$ cat src/rtl/irq_controller.sv
// Prioritised interrupt controller: synchronises up to eight sources, applies mask and
// edge/level mode, raises one registered request and tracks the source in service until EOI.
module irq_controller #(
  parameter int          NUM_SRC   = 8,
  parameter logic [7:0]  BASE_ADDR = 8'hF0
) (
  input  logic               clk_ip,
  input  logic               reset_ip,
  input  logic [NUM_SRC-1:0] irq_src_ip,
  input  logic [7:0]         addr_ip,
  input  logic [7:0]         data_ip,
  input  logic               wr_ip,
  output logic [7:0]         data_op,
  output logic               irq_op,
  input  logic               irq_ack_ip,
  output logic [1:0]         dbg_state_op
);

  typedef enum logic [1:0] {
    ST_IDLE    = 2'd0,
    ST_REQ     = 2'd1,
    ST_SERVICE = 2'd2
  } state_t;

  localparam logic [7:0] ADDR_PEND = BASE_ADDR;
  localparam logic [7:0] ADDR_MASK = BASE_ADDR + 8'd1;
  localparam logic [7:0] ADDR_MODE = BASE_ADDR + 8'd2;
  localparam logic [7:0] ADDR_VEC  = BASE_ADDR + 8'd3;
  localparam logic [7:0] ADDR_EOI  = BASE_ADDR + 8'd4;

  state_t             state_q, state_d;
  logic [NUM_SRC-1:0] s1_q, s2_q, s3_q;
  logic [NUM_SRC-1:0] pend_q, pend_d;
  logic [NUM_SRC-1:0] mask_q, mask_d;
  logic [NUM_SRC-1:0] mode_q, mode_d;
  logic               irq_q, irq_d;
  logic               vec_vld_q, vec_vld_d;
  logic [2:0]         vec_id_q, vec_id_d;

  logic [NUM_SRC-1:0] pend_view, qual, edge_det, w1c, ack_clr, onehot;
  logic [2:0]         sel_id;
  logic               any_qual, eoi_wr;

  // Level-mode bits mirror the synchronised input; edge-mode bits come from the latch.
  assign pend_view = (mode_q & pend_q) | (~mode_q & s2_q);
  assign qual      = pend_view & mask_q;
  assign any_qual  = |qual;
  assign edge_det  = s2_q & ~s3_q;
  assign eoi_wr    = wr_ip && (addr_ip == ADDR_EOI);
  assign w1c       = (wr_ip && (addr_ip == ADDR_PEND)) ? data_ip[NUM_SRC-1:0] : '0;

  // Lowest index wins: scan downward so the last hit is the smallest set index.
  always_comb begin
    sel_id = '0;
    for (int i = NUM_SRC - 1; i >= 0; i--) begin
      if (qual[i]) sel_id = 3'(i);
    end
  end

  always_comb begin
    state_d   = state_q;
    vec_vld_d = vec_vld_q;
    vec_id_d  = vec_id_q;
    onehot    = '0;
    onehot[0] = 1'b1;
    ack_clr   = '0;
    case (state_q)
      ST_IDLE: begin
        if (any_qual) state_d = ST_REQ;
      end
      ST_REQ: begin
        if (irq_ack_ip && any_qual) begin
          state_d   = ST_SERVICE;
          vec_vld_d = 1'b1;
          vec_id_d  = sel_id;
          ack_clr   = onehot << sel_id;
        end else if (!any_qual) begin
          state_d = ST_IDLE;
        end
      end
      ST_SERVICE: begin
        if (eoi_wr) begin
          state_d   = ST_IDLE;
          vec_vld_d = 1'b0;
          vec_id_d  = '0;
        end
      end
      default: state_d = ST_IDLE;
    endcase
  end

  // Clears (W1C, ack) apply first so a same-cycle new edge still sets the bit.
  always_comb begin
    pend_d = ((pend_q & mode_q) & ~w1c & ~ack_clr) | (edge_det & mode_q);
    mask_d = (wr_ip && (addr_ip == ADDR_MASK)) ? data_ip[NUM_SRC-1:0] : mask_q;
    mode_d = (wr_ip && (addr_ip == ADDR_MODE)) ? data_ip[NUM_SRC-1:0] : mode_q;
    irq_d  = (state_d == ST_REQ);
  end

  always_ff @(posedge clk_ip or posedge reset_ip) begin
    if (reset_ip) begin
      state_q   <= ST_IDLE;
      s1_q      <= '0;
      s2_q      <= '0;
      s3_q      <= '0;
      pend_q    <= '0;
      mask_q    <= '0;
      mode_q    <= '0;
      irq_q     <= 1'b0;
      vec_vld_q <= 1'b0;
      vec_id_q  <= '0;
    end else begin
      state_q   <= state_d;
      s1_q      <= irq_src_ip;
      s2_q      <= s1_q;
      s3_q      <= s2_q;
      pend_q    <= pend_d;
      mask_q    <= mask_d;
      mode_q    <= mode_d;
      irq_q     <= irq_d;
      vec_vld_q <= vec_vld_d;
      vec_id_q  <= vec_id_d;
    end
  end

  always_comb begin
    data_op = 8'h00;
    case (addr_ip)
      ADDR_PEND: data_op[NUM_SRC-1:0] = pend_view;
      ADDR_MASK: data_op[NUM_SRC-1:0] = mask_q;
      ADDR_MODE: data_op[NUM_SRC-1:0] = mode_q;
      ADDR_VEC:  data_op = {vec_vld_q, 4'b0000, vec_id_q};
      default:   data_op = 8'h00;
    endcase
  end

  assign irq_op       = irq_q;
  assign dbg_state_op = state_q;

endmodule

$ cat config.mk
export PLATFORM = ihp-sg13g2
export DESIGN_NAME = irq_controller
export DESIGN_NICKNAME = d
export VERILOG_FILES = /design/src/rtl/irq_controller.sv
export SDC_FILE = /design/constraint.sdc
export NUM_CORES = 1
export LEC_CHECK = 0
export BUFFER_PORTS_ARGS = -buffer_cell sg13g2_buf_4
export CAP_MARGIN = 10
export CORE_MARGIN = 17
export CORE_UTILIZATION = 60
export DETAILED_ROUTE_END_ITERATION = 8
export HOLD_SLACK_MARGIN = 0.02
export PLACE_DENSITY = 0.86
export SETUP_SLACK_MARGIN = 0.1
export SYNTH_ARGS = -nofsm -noshare
export SYNTH_HDL_FRONTEND = slang
export SYNTH_SLANG_ARGS = --single-unit
$ cat constraint.sdc
create_clock -name clk_ip -period 1.9 [get_ports clk_ip]
set_input_delay 0.095 -clock clk_ip [delete_from_list [all_inputs] [get_ports clk_ip]]
set_output_delay 0.095 -clock clk_ip [all_outputs]
set_load 0.005 [all_outputs]
### Yosys cells after proc, flatten, opt, wreduce, memory -nomap -nowiden

Cells that the tools add are included.

* reductions and logical operators: 9
* bitwise logic cells: 13
* equality and inequality tests: 10
* muxes and demuxes: 23
* shift-type cells: 1

Operator list (count)
* $and A8 B8 Y8: 7
* $eq A8 B8 Y1 const B: 5
* $not A8 Y8: 4
* $pmux W8 S4: 1
* $mux W3: 10
* $mux W8: 3
* $or A8 B8 Y8: 2
* $mux W2: 4
* $reduce_or A8 Y1: 1
* $shl A1 B3 Y8 const A: 1
* $pmux W2 S3: 1
* $pmux W3 S2: 1
* $logic_and A1 B1 Y1: 5
* $eq A2 B1 Y1 const B: 2
* $ne A2 B2 Y1 const B: 2
* $reduce_and A3 Y1: 1
* $eq A2 B2 Y1 const B: 1
* $logic_not A2 Y1: 1
* $mux W1: 2
* $pmux W1 S2: 1
* $reduce_bool A2 Y1: 1

* bits in registers: 55
* output and inout port bits: 11
* input bits: 28

### Longest topological paths before layout

Gate-level depths: netlist (run 1).

* depth after elaboration: 18
* gate-level depth with buffers: 7
* gate-level depth less buffers: 5

### Worst setup path after synthesis (run 1)

No wires, ideal clock.

* path type: register to register
* start: reg mode_q[4]
* end: reg vec_id_q[1]
* arrival: 1.006 ns
* stages on the path, launching flop included: 6
* buffers on the path: 0
* required time: 1.778 ns
* slack: 0.772 ns
* library setup time: 0.122 ns
* cell sequence: dfrbpq_1 mux2_1 a22oi_1 and4_1 or2_1 mux2_1

* longest elaborated chain between the ends: 11
* elaborated cells on any way between the ends: 16
* classes of those cells: 1 x eq/ne; 7 x mux; 5 x bitwise; 3 x reduce/logical

Ends and longest elaborated chain
* start, declared: line 35 `logic [NUM_SRC-1:0] mode_q, mode_d;`
* start signal, assigned: line 119 `mode_q <= mode_d;`
* $not A8 Y8: line 45 `assign pend_view = (mode_q & pend_q) | (~mode_q & s2_q);`
* $and A8 B8 Y8: line 45
* $or A8 B8 Y8 (*): line 45
* $and A8 B8 Y8 (*): line 46 `assign qual = pend_view & mask_q;`
* $mux W3 (5 in a row): line 56 `if (qual[i]) sel_id = 3'(i);`
* $mux W3: line 72 `if (irq_ack_ip && any_qual) begin`
* $pmux W3 S2: line 67 `case (state_q)`
* end signal, assigned: line 122 `vec_id_q <= vec_id_d;`
* end, declared: line 38 `logic [2:0] vec_id_q, vec_id_d;`

Mark *: on every way between the ends. The rest lies on a longest branch, timed or not. The select of a mux whose other input is x is not followed.
A chain may end at the register's enable or synchronous reset.

### Worst setup path in the final report (run 1)

* start: in addr_ip[5]
* end: out data_op[0]

* longest elaborated chain between the ends: 2
* elaborated cells on any way between the ends: 5
* classes of those cells: 4 x eq/ne; 1 x mux

Ends and longest elaborated chain
* start, declared: line 10 `input logic [7:0] addr_ip,`
* $eq A8 B8 Y1: line 128 `case (addr_ip)`
* $pmux W8 S4 (*): line 128
* end, declared: line 13 `output logic [7:0] data_op,`

Mark *: on every way between the ends. The rest lies on a longest branch, timed or not.

==> flow_summary.html, run 1 <==
<table>
<tr><th>Metric</th><th>Value</th></tr>
<tr><th colspan="2">Die</th></tr>
<tr><td>Core region area</td><td>7190 sq um</td></tr>
<tr><td>Floorplan die area</td><td>14600 sq um</td></tr>
<tr><td>Row cnt</td><td>22</td></tr>
<tr><td>Number of well-tap cells placed</td><td>0</td></tr>
<tr><td>Initial standard-cell utilization of the core</td><td>0.631</td></tr>
<tr><td>Die Width</td><td>121 microns</td></tr>
<tr><td>Die extent in y</td><td>121 microns</td></tr>
<tr><td>Number of primary I/O pins</td><td>39</td></tr>
<tr><th colspan="2">Global route</th></tr>
<tr><td>Global-route wire length before repair</td><td>12400 microns</td></tr>
<tr><td>Congestion Overflow GR</td><td>0</td></tr>
<tr><td>Largest net degree at the start of global routing</td><td>9</td></tr>
<tr><td>Metal4 usage in global routing</td><td>0.00422</td></tr>
<tr><td>Global-route Metal3 utilization</td><td>0.123</td></tr>
<tr><td>Vias in the first global route</td><td>2024</td></tr>
<tr><td>Number of antenna violations at the first check in global routing</td><td>0</td></tr>
<tr><td>Layer with the highest usage</td><td>Metal2</td></tr>
<tr><td>GR Layer Usage Metal2</td><td>0.185</td></tr>
<tr><td>Total routing resource utilization after global routing</td><td>0.0761</td></tr>
<tr><th colspan="2">Synthesis</th></tr>
<tr><td>Portion of the post-synthesis area used by sequential elements</td><td>0.583</td></tr>
<tr><td>Area of the mapped netlist</td><td>4530 sq um</td></tr>
<tr><td>Post-synth top cells</td><td>dfrbpq_1, a21oi_1, mux2_1</td></tr>
<tr><td>Unique masters post-synth</td><td>27</td></tr>
<tr><td>Synthesized area per cell</td><td>19.7 sq um</td></tr>
<tr><td>Fraction of post-synthesis cell area in the top cell type by area</td><td>0.583</td></tr>
<tr><td>Dominant cells by area after synthesis</td><td>dfrbpq_1, mux2_1, a21oi_1</td></tr>
<tr><td>Synth Flop Type</td><td>dfrbpq_1</td></tr>
<tr><td>Share of the synthesized netlist area taken by xor and xnor gates</td><td>0</td></tr>
<tr><td>Share of synthesized area spent on multiplexers</td><td>0.100</td></tr>
<tr><td>Synthesized netlist cell count</td><td>230</td></tr>
<tr><td>Library cell occupying the most area in the post-synthesis netlist</td><td>dfrbpq_1</td></tr>
<tr><td>Area fraction in and, or, nand and nor cells after synthesis</td><td>0.150</td></tr>
<tr><td>Total nets after synthesis</td><td>258</td></tr>
<tr><td>Syn. warnings</td><td>1</td></tr>
<tr><td>Dominant cell by count in the synthesized netlist</td><td>dfrbpq_1</td></tr>
<tr><td>Dominant combinational cell family by area after synthesis</td><td>simple AND/OR/NAND/NOR gates</td></tr>
<tr><td>Flops &amp; latches, synth</td><td>54</td></tr>
<tr><td>Area fraction in compound gates after synthesis</td><td>0.137</td></tr>
<tr><th colspan="2">STA</th></tr>
<tr><td>Worst-case clock skew</td><td>6.11 ps</td></tr>
<tr><td>Worst Max-Slew Pin Slew</td><td>512 ps</td></tr>
<tr><td>Setup repair after global routing missed its margin</td><td>no</td></tr>
<tr><td>Setup Total Neg Slack</td><td>0 ps</td></tr>
<tr><td>Tmin final</td><td>1510 ps</td></tr>
<tr><td>Setup violators final</td><td>0</td></tr>
<tr><td>Final Slew Violations</td><td>0</td></tr>
<tr><td>Final Hold Viols</td><td>0</td></tr>
<tr><td>Number of max-fanout violations in the final report</td><td>0</td></tr>
<tr><td>Max-slew headroom at the worst pin</td><td>0.796</td></tr>
<tr><td>Portion of the clock cycle consumed by the worst path in the final layout</td><td>0.797</td></tr>
<tr><td>F_max</td><td>660 MHz</td></tr>
<tr><th colspan="2">Layout</th></tr>
<tr><td>Final layout net count</td><td>323</td></tr>
<tr><td>Layout overhead on the synthesized area</td><td>19.3%</td></tr>
<tr><td>Antenna fix cells</td><td>0</td></tr>
<tr><td>Area taken by multi-input logic gates</td><td>1760 sq um</td></tr>
<tr><td>Finished Layout Cells</td><td>295</td></tr>
<tr><td>Layout cell share with drive strength beyond 1</td><td>0.183</td></tr>
<tr><td>Sequential cell area in the final layout</td><td>2650 sq um</td></tr>
<tr><td>Filler Cells Inserted</td><td>306</td></tr>
<tr><th colspan="2">Worst setup path</th></tr>
<tr><td>Element type at the critical path end</td><td>primary output</td></tr>
<tr><td>Maximum fanout along the worst path</td><td>6</td></tr>
<tr><td>Most prevalent standard cell on the critical path</td><td>buf_4</td></tr>
<tr><td>Type of the worst setup path</td><td>input pin to primary output</td></tr>
<tr><td>Cell-by-cell trace of the critical path</td><td>buf_4 -&gt; nand4_1 -&gt; nor4_2 -&gt; buf_1 -&gt; a21oi_1 -&gt; nand2b_1 -&gt; nand3_1 -&gt; buf_4</td></tr>
<tr><td>Largest stage delay, worst path</td><td>410 ps</td></tr>
<tr><td>WP data required</td><td>1800 ps</td></tr>
<tr><td>Startpoint type of the worst setup path</td><td>input pin</td></tr>
<tr><td>Critical Path Slowest Stage Cell</td><td>nor4_2</td></tr>
<tr><td>Worst EP arrival</td><td>1420 ps</td></tr>
<tr><th colspan="2">CTS</th></tr>
<tr><td>Clk sinks</td><td>54</td></tr>
<tr><td>Count of instances resized after the clock tree is built</td><td>0</td></tr>
<tr><td>H-tree Lvls</td><td>3</td></tr>
<tr><td>CTS tree</td><td>done</td></tr>
<tr><td>Clock insertion delay at the later pin of the skew report</td><td>230 ps</td></tr>
<tr><td>Clock buffer count from CTS</td><td>9</td></tr>
<tr><td>Clock-pin slew on the worst setup and hold paths</td><td>50 ps</td></tr>
<tr><td>Clock tree root driver cell</td><td>buf_4</td></tr>
<tr><td>Bufs on Longest Clock Path</td><td>2</td></tr>
<tr><th colspan="2">Route</th></tr>
<tr><td>TritonRoute pass-1 iters</td><td>4</td></tr>
<tr><td>Number of remaining DRC errors</td><td>0</td></tr>
<tr><td>Detail-routed via count per cell</td><td>6.46</td></tr>
<tr><td>Wirelength per Cell</td><td>25.9 microns</td></tr>
<tr><td>Violation count after the first detailed-routing iteration</td><td>59</td></tr>
<tr><td>Wire length reported by the detailed router</td><td>7630 microns</td></tr>
<tr><td>Antenna Violating Nets Remaining</td><td>0</td></tr>
<tr><td>Count of vias placed by the detailed router</td><td>1905</td></tr>
<tr><th colspan="2">Place</th></tr>
<tr><td>Inst Count DP</td><td>276</td></tr>
<tr><td>Detailed placer's ending HPWL</td><td>5770 microns</td></tr>
<tr><td>Port-buffer cells</td><td>38</td></tr>
<tr><td>Placer Congestion</td><td>0.478</td></tr>
<tr><th colspan="2">Pwr</th></tr>
<tr><td>Worst-case vdd ir drop</td><td>0.00480 V</td></tr>
<tr><td>Total leakage power</td><td>148 nW</td></tr>
<tr><td>Power per cell area</td><td>414 nW/um^2</td></tr>
<tr><th colspan="2">Run</th></tr>
<tr><td>Maximum Capacitance Violations</td><td>0</td></tr>
<tr><th colspan="2">Status</th></tr>
<tr><td>Status</td><td>complete, no violations</td></tr>
<tr><th colspan="2">Min path</th></tr>
<tr><td>Classification of the worst-slack hold path</td><td>input pin to register</td></tr>
</table>
report_power, final:
group	switching (mW)	total (mW)	internal, mW
logic	0.0768	0.184	0.107
clock network	0.229	0.407	0.178
registers	0.0377	1.65	1.61
total	0.344	2.24	1.90
cell families (layout without fill, tap and decap cells):
| group | count (synthesis) | count (layout) |
|---|---|---|
| AND/OR/NAND/NOR | 69 | 69 |
| multiplexers | 25 | 25 |
| flip-flops | 54 | 54 |
| buffers and inverters | 21 | 86 |
| AO/OA/AOI/OAI | 61 | 61 |
critical path, delay by kind of cell:
family | cells | cell delay [ps]
buffers and inverters | 3 | 360
AND/OR/NAND/NOR | 4 | 920
AO/OA/AOI/OAI | 1 | 50
worst paths after layout:
kind                       slack [ps]                         to  depth (start not counted)                  start
max                               390                 data_op[0]                          8             addr_ip[5]
max reg2reg                       460        pend_q[7]$_DFF_PP0_                          5  mode_q[1]$_DFFE_PP0P_
min                                60      mode_q[2]$_DFFE_PP0P_                          2             data_ip[2]
max in group asynchronous        1140  dbg_state_op[1]$_DFF_PP0_                          5               reset_ip
min in group asynchronous         120          s3_q[4]$_DFF_PP0_                          2               reset_ip
min reg2reg                       200          s2_q[6]$_DFF_PP0_                          0      s1_q[6]$_DFF_PP0_
repair_timing:
item,CTS,global route
hold buffers,8,0
endpoints found under the hold margin,8,0
setup buffers,0,0
area by class of cell:
cell class / count / share of cell area
clock buffers: 9 / 0.0242
clock inverters: 2 / 0.00201
inverters: 16 / 0.0161
multi-input cells: 155 / 0.325
flip-flops and latches: 54 / 0.489
repair buffers: 59 / 0.144
routing by layer:
layer / share of wire / up-vias / wire length (microns)
Metal1: - / 997 / -
Metal3: 0.46 / 34 / 3500
Metal2: 0.52 / 874 / 3980
Metal4: 0.019 / 0 / 144
Metal5: 0 / - / 0
cell usage in the layout (no fill, tap or decap), types with 2 or more instances in the layout:
cell,instances
dfrbpq_1,54
buf_4,47
a21oi_1,30
mux2_1,25
inv_1,18
nand2_1,15
a22oi_1,13
buf_1,12
nor2b_1,11
nand2b_1,8
o21ai_1,8
dlygate4sd3_1,8
nand3b_1,6
a21o_1,6
nand3_1,6
and2_1,5
a221oi_1,4
or2_1,3
nor4_1,3
nor4_2,3
nor2_1,2
nand2_2,2
sequential cells by signal, summed over array words and instances, names as in the netlist:
name / cells
mask_q: 8
mode_q: 8
pend_q: 8
s1_q: 8
s2_q: 8
s3_q: 8
vec_id_q: 3
dbg_state_op: 1
irq_op: 1
vec_vld_q: 1
stage by stage:
step | hold slack [ps] | power [mW] | utilization | cell area, sq um | setup WS [ps]
global placement | 184 | 1.84 | 0.715 | 5140 | 367
CTS | 45.4 | 2.25 | 0.753 | 5410 | 363
finish | 55.2 | 2.24 | 0.753 | 5410 | 386
floorplan | 127 | 1.76 | - | 4530 | 651
global route | 34.9 | 2.31 | 0.753 | 5410 | 226
detailed placement | 184 | 1.84 | 0.715 | 5140 | 259
Note: power is estimated with default switching activity, not from simulation.
==> inputs of run 2 (changes only) <==
- ABC_AREA: default -> 1
- CORE_UTILIZATION: 60 -> 50
- PLACE_DENSITY: 0.86 -> 0.77
- clock period: 1.9 -> 1.2 ns (I/O delays scaled with it)
==> flow_summary.html, run 2 <==
<table>
<tr><th>Metric</th><th>Value</th></tr>
<tr><th colspan="2">Status</th></tr>
<tr><td>Status</td><td>complete, no violations</td></tr>
<tr><th colspan="2">STA</th></tr>
<tr><td>Max-slew headroom at the worst pin</td><td>0.928 (+0.132)</td></tr>
<tr><td>Number of max-fanout violations in the final report</td><td>0 (unchanged)</td></tr>
<tr><td>Setup repair after global routing missed its margin</td><td>yes</td></tr>
<tr><td>Worst-case clock skew</td><td>5.13 ps (-0.981 ps)</td></tr>
<tr><td>Tmin final</td><td>1200 ps</td></tr>
<tr><td>Worst Max-Slew Pin Slew</td><td>182 ps (-330 ps)</td></tr>
<tr><td>Final Slew Violations</td><td>0 (unchanged)</td></tr>
<tr><td>Final Hold Viols</td><td>0 (unchanged)</td></tr>
<tr><td>Setup Total Neg Slack</td><td>0 ps (unchanged)</td></tr>
<tr><td>Portion of the clock cycle consumed by the worst path in the final layout</td><td>0.998</td></tr>
<tr><td>F_max</td><td>835 MHz</td></tr>
<tr><td>Setup violators final</td><td>0 (unchanged)</td></tr>
<tr><th colspan="2">Synthesis</th></tr>
<tr><td>Dominant cell by count in the synthesized netlist</td><td>nand2_1</td></tr>
<tr><td>Synth Flop Type</td><td>dfrbpq_1</td></tr>
<tr><td>Area of the mapped netlist</td><td>4420 sq um (-2.4%)</td></tr>
<tr><td>Synthesized netlist cell count</td><td>266 (+16%)</td></tr>
<tr><td>Library cell occupying the most area in the post-synthesis netlist</td><td>dfrbpq_1</td></tr>
<tr><td>Flops &amp; latches, synth</td><td>54 (unchanged)</td></tr>
<tr><td>Synthesized area per cell</td><td>16.6 sq um (-16%)</td></tr>
<tr><td>Syn. warnings</td><td>1 (unchanged)</td></tr>
<tr><td>Dominant cells by area after synthesis</td><td>dfrbpq_1, nand2_1, o21ai_1</td></tr>
<tr><td>Total nets after synthesis</td><td>294 (+14%)</td></tr>
<tr><td>Fraction of post-synthesis cell area in the top cell type by area</td><td>0.598 (+0.0146)</td></tr>
<tr><td>Unique masters post-synth</td><td>25 (-7.4%)</td></tr>
<tr><td>Post-synth top cells</td><td>nand2_1, dfrbpq_1, inv_1</td></tr>
<tr><td>Portion of the post-synthesis area used by sequential elements</td><td>0.598 (+0.0146)</td></tr>
<tr><th colspan="2">Die</th></tr>
<tr><td>Number of primary I/O pins</td><td>39 (unchanged)</td></tr>
<tr><td>Row cnt</td><td>24 (+9.1%)</td></tr>
<tr><td>Die Width</td><td>128 microns (+5.9%)</td></tr>
<tr><td>Floorplan die area</td><td>16400 sq um (+12%)</td></tr>
<tr><td>Initial standard-cell utilization of the core</td><td>0.521 (-0.110)</td></tr>
<tr><td>Die extent in y</td><td>128 microns (+5.9%)</td></tr>
<tr><td>Core region area</td><td>8490 sq um (+18%)</td></tr>
<tr><td>Number of well-tap cells placed</td><td>0 (unchanged)</td></tr>
<tr><th colspan="2">Worst setup path</th></tr>
<tr><td>WP data required</td><td>1320 ps (-480 ps)</td></tr>
<tr><td>Element type at the critical path end</td><td>register</td></tr>
<tr><td>Setup crit end</td><td>pend_q[1]$_DFF_PP0_</td></tr>
<tr><td>Number of buffers and inverters on the critical path</td><td>2 (-1)</td></tr>
<tr><td>Type of the worst setup path</td><td>register to register</td></tr>
<tr><td>Startpoint of the most critical setup path</td><td>s2_q[2]$_DFF_PP0_</td></tr>
<tr><td>Worst flop-to-flop path startpoint</td><td>s2_q[2]$_DFF_PP0_</td></tr>
<tr><td>Critical Path Slowest Stage Cell</td><td>dfrbpq_2</td></tr>
<tr><td>Number of stages on the worst setup path</td><td>10 (+2)</td></tr>
<tr><td>Number of cells traversed by the worst register-to-register path</td><td>10 (+5)</td></tr>
<tr><td>Largest stage delay, worst path</td><td>200 ps (-210 ps)</td></tr>
<tr><td>Cell-by-cell trace of the critical path</td><td>inv_2 -&gt; o21ai_1 -&gt; nand2_2 -&gt; nand2_2 -&gt; nor2_2 -&gt; nor4_2 -&gt; buf_1 -&gt; nand4_1 -&gt; nand2_1 -&gt; nand2_1</td></tr>
<tr><td>Worst reg2reg setup slack</td><td>2 ps (-460 ps)</td></tr>
<tr><td>Largest delay contributor family on the critical path</td><td>simple AND/OR/NAND/NOR gates</td></tr>
<tr><td>Worst EP arrival</td><td>1320 ps (-100 ps)</td></tr>
<tr><td>Startpoint type of the worst setup path</td><td>register</td></tr>
<tr><td>Maximum fanout along the worst path</td><td>3 (-3)</td></tr>
<tr><td>Endpoint of the most critical register-to-register path</td><td>pend_q[1]$_DFF_PP0_</td></tr>
<tr><th colspan="2">Route</th></tr>
<tr><td>Antenna Violating Nets Remaining</td><td>0 (unchanged)</td></tr>
<tr><td>Violation count after the first detailed-routing iteration</td><td>95 (+61%)</td></tr>
<tr><td>Count of vias placed by the detailed router</td><td>2195 (+15%)</td></tr>
<tr><td>Wire length reported by the detailed router</td><td>8550 microns (+12%)</td></tr>
<tr><td>Wirelength per Cell</td><td>22.1 microns (-15%)</td></tr>
<tr><td>TritonRoute pass-1 iters</td><td>4 (unchanged)</td></tr>
<tr><td>Detail-routed via count per cell</td><td>5.67 (-12%)</td></tr>
<tr><td>Number of remaining DRC errors</td><td>0 (unchanged)</td></tr>
<tr><th colspan="2">Global route</th></tr>
<tr><td>Total routing resource utilization after global routing</td><td>0.0730 (-0.00317)</td></tr>
<tr><td>Global-route wire length before repair</td><td>13400 microns (+7.7%)</td></tr>
<tr><td>Metal4 usage in global routing</td><td>0 (-0.00422)</td></tr>
<tr><td>Largest net degree at the start of global routing</td><td>9 (unchanged)</td></tr>
<tr><td>Vias in the first global route</td><td>2254 (+11%)</td></tr>
<tr><td>Number of antenna violations at the first check in global routing</td><td>0 (unchanged)</td></tr>
<tr><td>Global-route Metal3 utilization</td><td>0.113 (-0.0101)</td></tr>
<tr><td>GR Layer Usage Metal2</td><td>0.188 (+0.00282)</td></tr>
<tr><td>Congestion Overflow GR</td><td>0 (unchanged)</td></tr>
<tr><td>Layer with the highest usage</td><td>Metal2</td></tr>
<tr><th colspan="2">Place</th></tr>
<tr><td>Placer Congestion</td><td>0.473 (-1.2%)</td></tr>
<tr><td>Inst Count DP</td><td>326 (+18%)</td></tr>
<tr><td>Detailed placer's ending HPWL</td><td>6080 microns (+5.2%)</td></tr>
<tr><td>Port-buffer cells</td><td>38 (unchanged)</td></tr>
<tr><th colspan="2">CTS</th></tr>
<tr><td>CTS tree</td><td>done</td></tr>
<tr><td>Clock buffer count from CTS</td><td>9 (unchanged)</td></tr>
<tr><td>H-tree Lvls</td><td>3 (unchanged)</td></tr>
<tr><td>Clock-pin slew on the worst setup and hold paths</td><td>50 ps (about the same)</td></tr>
<tr><td>Clock insertion delay at the later pin of the skew report</td><td>230 ps (about the same)</td></tr>
<tr><td>Bufs on Longest Clock Path</td><td>2 (unchanged)</td></tr>
<tr><td>Clk sinks</td><td>54 (unchanged)</td></tr>
<tr><td>Clock tree root driver cell</td><td>buf_4</td></tr>
<tr><th colspan="2">Min path</th></tr>
<tr><td>Worst Min Path Start</td><td>data_ip[3]</td></tr>
<tr><td>Classification of the worst-slack hold path</td><td>input pin to register</td></tr>
<tr><th colspan="2">Pwr</th></tr>
<tr><td>Worst-case vdd ir drop</td><td>0.00682 V (+42%)</td></tr>
<tr><td>Total leakage power</td><td>200 nW (+36%)</td></tr>
<tr><td>Power per cell area</td><td>596 nW/um^2 (+44%)</td></tr>
<tr><td>Total Power</td><td>3.53 mW (+58%)</td></tr>
<tr><th colspan="2">Layout</th></tr>
<tr><td>Most frequent standard cell in the layout excluding fill and tap cells</td><td>nand2_1</td></tr>
<tr><td>Filler Cells Inserted</td><td>410 (+34%)</td></tr>
<tr><td>Utilization after layout</td><td>0.699 (-0.0543)</td></tr>
<tr><td>Finished Layout Cells</td><td>387 (+31%)</td></tr>
<tr><td>Antenna fix cells</td><td>0 (unchanged)</td></tr>
<tr><td>Top library cells by usage in the layout, fill and taps aside</td><td>nand2_1, buf_1, buf_4, dfrbpq_1, nand2_2</td></tr>
<tr><td>Layout cell share with drive strength beyond 1</td><td>0.326 (+0.143)</td></tr>
<tr><td>Final layout net count</td><td>415 (+28%)</td></tr>
<tr><td>Layout overhead on the synthesized area</td><td>34.1%</td></tr>
<tr><th colspan="2">Run</th></tr>
<tr><td>Maximum Capacitance Violations</td><td>0 (unchanged)</td></tr>
</table>
## run 2: changes by cell type after synthesis, moves of 11 or more
| cell | delta |
|---|---|
| nor2b_1 | -11 |
| mux2_1 | -25 |
| inv_1 | +16 |
| a21oi_1 | -20 |
| nand2_1 | +67 |
| o21ai_1 | +21 |
## run 2: how the worst min path moves through the flow
stage                     slack (ps)  cells past startpoint                    end
after floorplan                   90                      0      s1_q[0]$_DFF_PP0_
after global placement           150                      1      s1_q[1]$_DFF_PP0_
after detailed placement         150                      1      s1_q[4]$_DFF_PP0_
after CTS                         20                      3  mode_q[4]$_DFFE_PP0P_
after global routing              40                      3  mask_q[3]$_DFFE_PP0P_
final                             30                      3  mask_q[3]$_DFFE_PP0P_
## run 2: repair_timing
| action | in CTS | in global routing |
|---|---|---|
| resized for setup | 21 | 35 |
| hold buffers | 14 | 1 |
| setup buffers | 20 | 15 |
| pin swaps | 14 | 25 |
| hold endpoints to repair | 18 | 2 |
| setup endpoints to repair | 12 | 20 |
## run 2: power breakdown
| part | internal, mW | switching [mW] |
|---|---|---|
| Clock | 0.281 | 0.362 |
| Sequential | 2.54 | 0.0448 |
| Combinational | 0.166 | 0.139 |
## run 2: cell families (layout without fill, tap and decap cells)
kind of cell / after synthesis / in the layout / share of synthesized area
AOI/OAI and AO/OA: 48 / 48 / 0.103
buffers and inverters: 37 / 158 / 0.0546
DFF: 54 / 54 / 0.598
and+or+nand+nor: 127 / 127 / 0.244
## run 2: worst reg2reg max path, stage by stage (launching register included)
cell and delay, ps:
dfrbpq_2 200, inv_2 30, o21ai_1 140, nand2_2 90, nand2_2 60, nor2_2 50
nor4_2 150, buf_1 120, nand4_1 160, nand2_1 60, nand2_1 40
## run 2: per-stage QoR
step	hold WS (ps)	area [sq um]	setup slack, ps
final	33.7	5930	2.40
after CTS	22.1	5710	36.5
after global routing	42.3	5930	-86.2
after detailed placement	152	5130	-16.1
after global placement	152	5130	-38.5
after floorplan	92.2	4430	200
## run 2: area by class of cell
class | count | area, sq um | area share
Multi-Input combinational cell | 175 | 1650 | 0.279
Inverter | 33 | 200 | 0.0336
Sequential cell | 54 | 2670 | 0.450
Clock inverter | 2 | 10.9 | 0.00184
Timing Repair Buffer | 114 | 1270 | 0.214
Clock buffer | 9 | 131 | 0.0220
## run 2: routing by layer
layer	vias to the layer above	wire length, microns
Metal5	-	38
Metal4	7	428
Metal3	73	3650
Metal2	966	4440
Metal1	1149	-
==> inputs of run 3 (changes only) <==
- CORE_ASPECT_RATIO: default -> 0.7
- GPL_TIMING_DRIVEN: default -> 0
- REMOVE_ABC_BUFFERS: default -> 1
==> flow_summary.html, run 3 (same netlist as run 2, synthesis figures left out) <==
<table>
<tr><th>Metric</th><th>Value</th></tr>
<tr><th colspan="2">CTS</th></tr>
<tr><td>Clk sinks</td><td>54 (unchanged)</td></tr>
<tr><td>Clock-pin slew on the worst setup and hold paths</td><td>50 ps (about the same)</td></tr>
<tr><td>CTS tree</td><td>done</td></tr>
<tr><td>Clock insertion delay at the later pin of the skew report</td><td>240 ps (about the same)</td></tr>
<tr><td>H-tree Lvls</td><td>3 (unchanged)</td></tr>
<tr><td>Clock tree root driver cell</td><td>buf_4</td></tr>
<tr><td>Clock buffer count from CTS</td><td>9 (unchanged)</td></tr>
<tr><td>Bufs on Longest Clock Path</td><td>2 (unchanged)</td></tr>
<tr><th colspan="2">Die</th></tr>
<tr><td>Number of well-tap cells placed</td><td>0 (unchanged)</td></tr>
<tr><td>Floorplan die area</td><td>16500 sq um (+0.62%)</td></tr>
<tr><td>Number of primary I/O pins</td><td>39 (unchanged)</td></tr>
<tr><td>Row cnt</td><td>20 (-17%)</td></tr>
<tr><td>Core region area</td><td>8460 sq um (-0.43%)</td></tr>
<tr><td>Die extent in y</td><td>113 microns (-12%)</td></tr>
<tr><td>Initial standard-cell utilization of the core</td><td>0.523 (+0.00224)</td></tr>
<tr><td>Die Width</td><td>146 microns (+14%)</td></tr>
<tr><th colspan="2">Global route</th></tr>
<tr><td>Total routing resource utilization after global routing</td><td>0.0736 (+0.000654)</td></tr>
<tr><td>Number of antenna violations at the first check in global routing</td><td>0 (unchanged)</td></tr>
<tr><td>Largest net degree at the start of global routing</td><td>9 (unchanged)</td></tr>
<tr><td>Vias in the first global route</td><td>2144 (-4.9%)</td></tr>
<tr><td>Congestion Overflow GR</td><td>0 (unchanged)</td></tr>
<tr><td>Global-route wire length before repair</td><td>13200 microns (-1.6%)</td></tr>
<tr><th colspan="2">Layout</th></tr>
<tr><td>Final layout net count</td><td>416 (+0.24%)</td></tr>
<tr><td>Most frequent standard cell in the layout excluding fill and tap cells</td><td>nand2_1</td></tr>
<tr><td>Top library cells by usage in the layout, fill and taps aside</td><td>nand2_1, buf_1, buf_4, dfrbpq_1, nand2_2</td></tr>
<tr><td>Sequential cell area in the final layout</td><td>2670 sq um (about the same)</td></tr>
<tr><td>Area taken by multi-input logic gates</td><td>1660 sq um (+0.66%)</td></tr>
<tr><td>Layout cell share with drive strength beyond 1</td><td>0.317 (-0.00857)</td></tr>
<tr><td>Antenna fix cells</td><td>0 (unchanged)</td></tr>
<tr><td>Filler Cells Inserted</td><td>386 (-5.9%)</td></tr>
<tr><td>Layout overhead on the synthesized area</td><td>34.3%</td></tr>
<tr><td>Finished Layout Cells</td><td>388 (+0.26%)</td></tr>
<tr><th colspan="2">Pwr</th></tr>
<tr><td>Power per cell area</td><td>598 nW/um^2 (+0.34%)</td></tr>
<tr><td>Worst-case vdd ir drop</td><td>0.0126 V (+85%)</td></tr>
<tr><td>Total leakage power</td><td>201 nW (about the same)</td></tr>
<tr><td>Total Power</td><td>3.55 mW (+0.53%)</td></tr>
<tr><th colspan="2">Worst setup path</th></tr>
<tr><td>Startpoint of the most critical setup path</td><td>mode_q[0]$_DFFE_PP0P_</td></tr>
<tr><td>Most prevalent standard cell on the critical path</td><td>nand2_2</td></tr>
<tr><td>Number of stages on the worst setup path</td><td>10 (unchanged)</td></tr>
<tr><td>Setup crit end</td><td>pend_q[6]$_DFF_PP0_</td></tr>
<tr><td>Endpoint of the most critical register-to-register path</td><td>pend_q[6]$_DFF_PP0_</td></tr>
<tr><td>Maximum fanout along the worst path</td><td>5 (+2)</td></tr>
<tr><td>Worst reg2reg setup slack</td><td>50 ps (+50 ps)</td></tr>
<tr><td>Element type at the critical path end</td><td>register</td></tr>
<tr><td>Largest delay contributor family on the critical path</td><td>simple AND/OR/NAND/NOR gates</td></tr>
<tr><td>Number of cells traversed by the worst register-to-register path</td><td>10 (unchanged)</td></tr>
<tr><td>Largest stage delay, worst path</td><td>210 ps (about the same)</td></tr>
<tr><td>Cell-by-cell trace of the critical path</td><td>nand2b_1 -&gt; nand2_2 -&gt; nand2_2 -&gt; nand2_2 -&gt; nor2_2 -&gt; inv_2 -&gt; nor3_2 -&gt; inv_2 -&gt; o21ai_1 -&gt; o21ai_1</td></tr>
<tr><td>Critical Path Slowest Stage Cell</td><td>dfrbpq_2</td></tr>
<tr><td>Worst flop-to-flop path startpoint</td><td>mode_q[0]$_DFFE_PP0P_</td></tr>
<tr><td>Number of buffers and inverters on the critical path</td><td>2 (unchanged)</td></tr>
<tr><td>Worst EP arrival</td><td>1260 ps (-60 ps)</td></tr>
<tr><td>WP data required</td><td>1320 ps (about the same)</td></tr>
<tr><td>Type of the worst setup path</td><td>register to register</td></tr>
<tr><td>Startpoint type of the worst setup path</td><td>register</td></tr>
<tr><th colspan="2">Status</th></tr>
<tr><td>Status</td><td>complete, no violations</td></tr>
<tr><th colspan="2">Place</th></tr>
<tr><td>Detailed placer's ending HPWL</td><td>5910 microns (-2.7%)</td></tr>
<tr><td>Placer Congestion</td><td>0.485 (+2.7%)</td></tr>
<tr><td>Port-buffer cells</td><td>38 (unchanged)</td></tr>
<tr><td>Worst slack at placement</td><td>-179 ps (-163 ps)</td></tr>
<tr><td>Inst Count DP</td><td>315 (-3.4%)</td></tr>
<tr><th colspan="2">Route</th></tr>
<tr><td>Number of remaining DRC errors</td><td>0 (unchanged)</td></tr>
<tr><td>Routed wl Metal4</td><td>352 microns (-18%)</td></tr>
<tr><td>Violation count after the first detailed-routing iteration</td><td>143 (+51%)</td></tr>
<tr><td>Wire length reported by the detailed router</td><td>8580 microns (+0.29%)</td></tr>
<tr><td>Count of vias placed by the detailed router</td><td>2156 (-1.8%)</td></tr>
<tr><td>Antenna Violating Nets Remaining</td><td>0 (unchanged)</td></tr>
<tr><td>Detail-routed via count per cell</td><td>5.56 (-2.0%)</td></tr>
<tr><td>Metal3 wire len</td><td>4090 microns (+12%)</td></tr>
<tr><td>Routed length on Metal2</td><td>4110 microns (-7.4%)</td></tr>
<tr><td>Wirelength per Cell</td><td>22.1 microns (about the same)</td></tr>
<tr><td>TritonRoute pass-1 iters</td><td>4 (unchanged)</td></tr>
<tr><th colspan="2">STA</th></tr>
<tr><td>Setup violators final</td><td>0 (unchanged)</td></tr>
<tr><td>Setup repair after global routing missed its margin</td><td>yes</td></tr>
<tr><td>Portion of the clock cycle consumed by the worst path in the final layout</td><td>0.955 (-0.0430)</td></tr>
<tr><td>F_max</td><td>873 MHz (+4.5%)</td></tr>
<tr><td>Worst Max-Slew Pin Slew</td><td>235 ps (+53.2 ps)</td></tr>
<tr><td>Worst-case clock skew</td><td>6.39 ps (+1.26 ps)</td></tr>
<tr><td>Tmin final</td><td>1150 ps (-51.6 ps)</td></tr>
<tr><td>Max-slew headroom at the worst pin</td><td>0.906 (-0.0212)</td></tr>
<tr><td>Final critical-path setup slack</td><td>54.1 ps (+51.6 ps)</td></tr>
<tr><td>Number of max-fanout violations in the final report</td><td>0 (unchanged)</td></tr>
<tr><td>Final Hold Viols</td><td>0 (unchanged)</td></tr>
<tr><td>Final Slew Violations</td><td>0 (unchanged)</td></tr>
<tr><td>Setup Total Neg Slack</td><td>0 ps (unchanged)</td></tr>
<tr><th colspan="2">Run</th></tr>
<tr><td>Maximum Capacitance Violations</td><td>0 (unchanged)</td></tr>
<tr><th colspan="2">Min path</th></tr>
<tr><td>Classification of the worst-slack hold path</td><td>input pin to register</td></tr>
</table>
run 3: worst min-delay path by stage:
stage                             start               endpoint  slack (ps)  cells after the start
final                        irq_ack_ip       irq_op$_DFF_PP0_          50                      4
after global routing         irq_ack_ip       irq_op$_DFF_PP0_          50                      4
after CTS                    data_ip[7]  mode_q[7]$_DFFE_PP0P_          20                      3
after detailed placement  irq_src_ip[5]      s1_q[5]$_DFF_PP0_         150                      1
after global placement    irq_src_ip[5]      s1_q[5]$_DFF_PP0_         150                      1
after floorplan           irq_src_ip[0]      s1_q[0]$_DFF_PP0_          90                      0
run 3: worst reg2reg max path, delay by kind of cell (launching register included):
kind	cells	stage delay [ps]
flip-flops	1	210
AND/OR/NAND/NOR	6	500
buffers and inverters	2	130
AO/OA/AOI/OAI	2	190
run 3: power by group:
| part | internal [mW] | switching (mW) |
|---|---|---|
| clock network | 0.282 | 0.376 |
| logic | 0.171 | 0.141 |
| registers | 2.54 | 0.0430 |
| total | 2.99 | 0.561 |
run 3: through the flow:
step	cell area (sq um)	utilization	hold WS, ps
3_5_place_dp	5020	0.594	152
4_1_cts	5640	0.667	22.8
3_3_place_gp	4920	0.581	152
5_1_grt	5940	0.703	45.1
6_report	5940	0.703	51.4
2_1_floorplan	4360	-	92.2
run 3: layout make-up:
class | count | area share
Multi-Input combinational cell | 175 | 0.280
Clock buffer | 9 | 0.0220
Timing Repair Buffer | 115 | 0.215
Sequential cell | 54 | 0.449
Clock inverter | 2 | 0.00183
Inverter | 33 | 0.0330
run 3: repair_timing:
action                                  in CTS  in global routing
gates resized for setup                     26                 32
pin swaps                                   16                 24
endpoints found under the hold margin       22                  1
endpoints found under the setup margin      17                 26
hold buffers                                15                  1
setup buffers                               22                 24
run 3: per-layer routing:
metal,part of all wire,global-route usage
Metal2,0.48,0.169
Metal3,0.48,0.130
Metal4,0.041,0
Metal5,0.0023,0
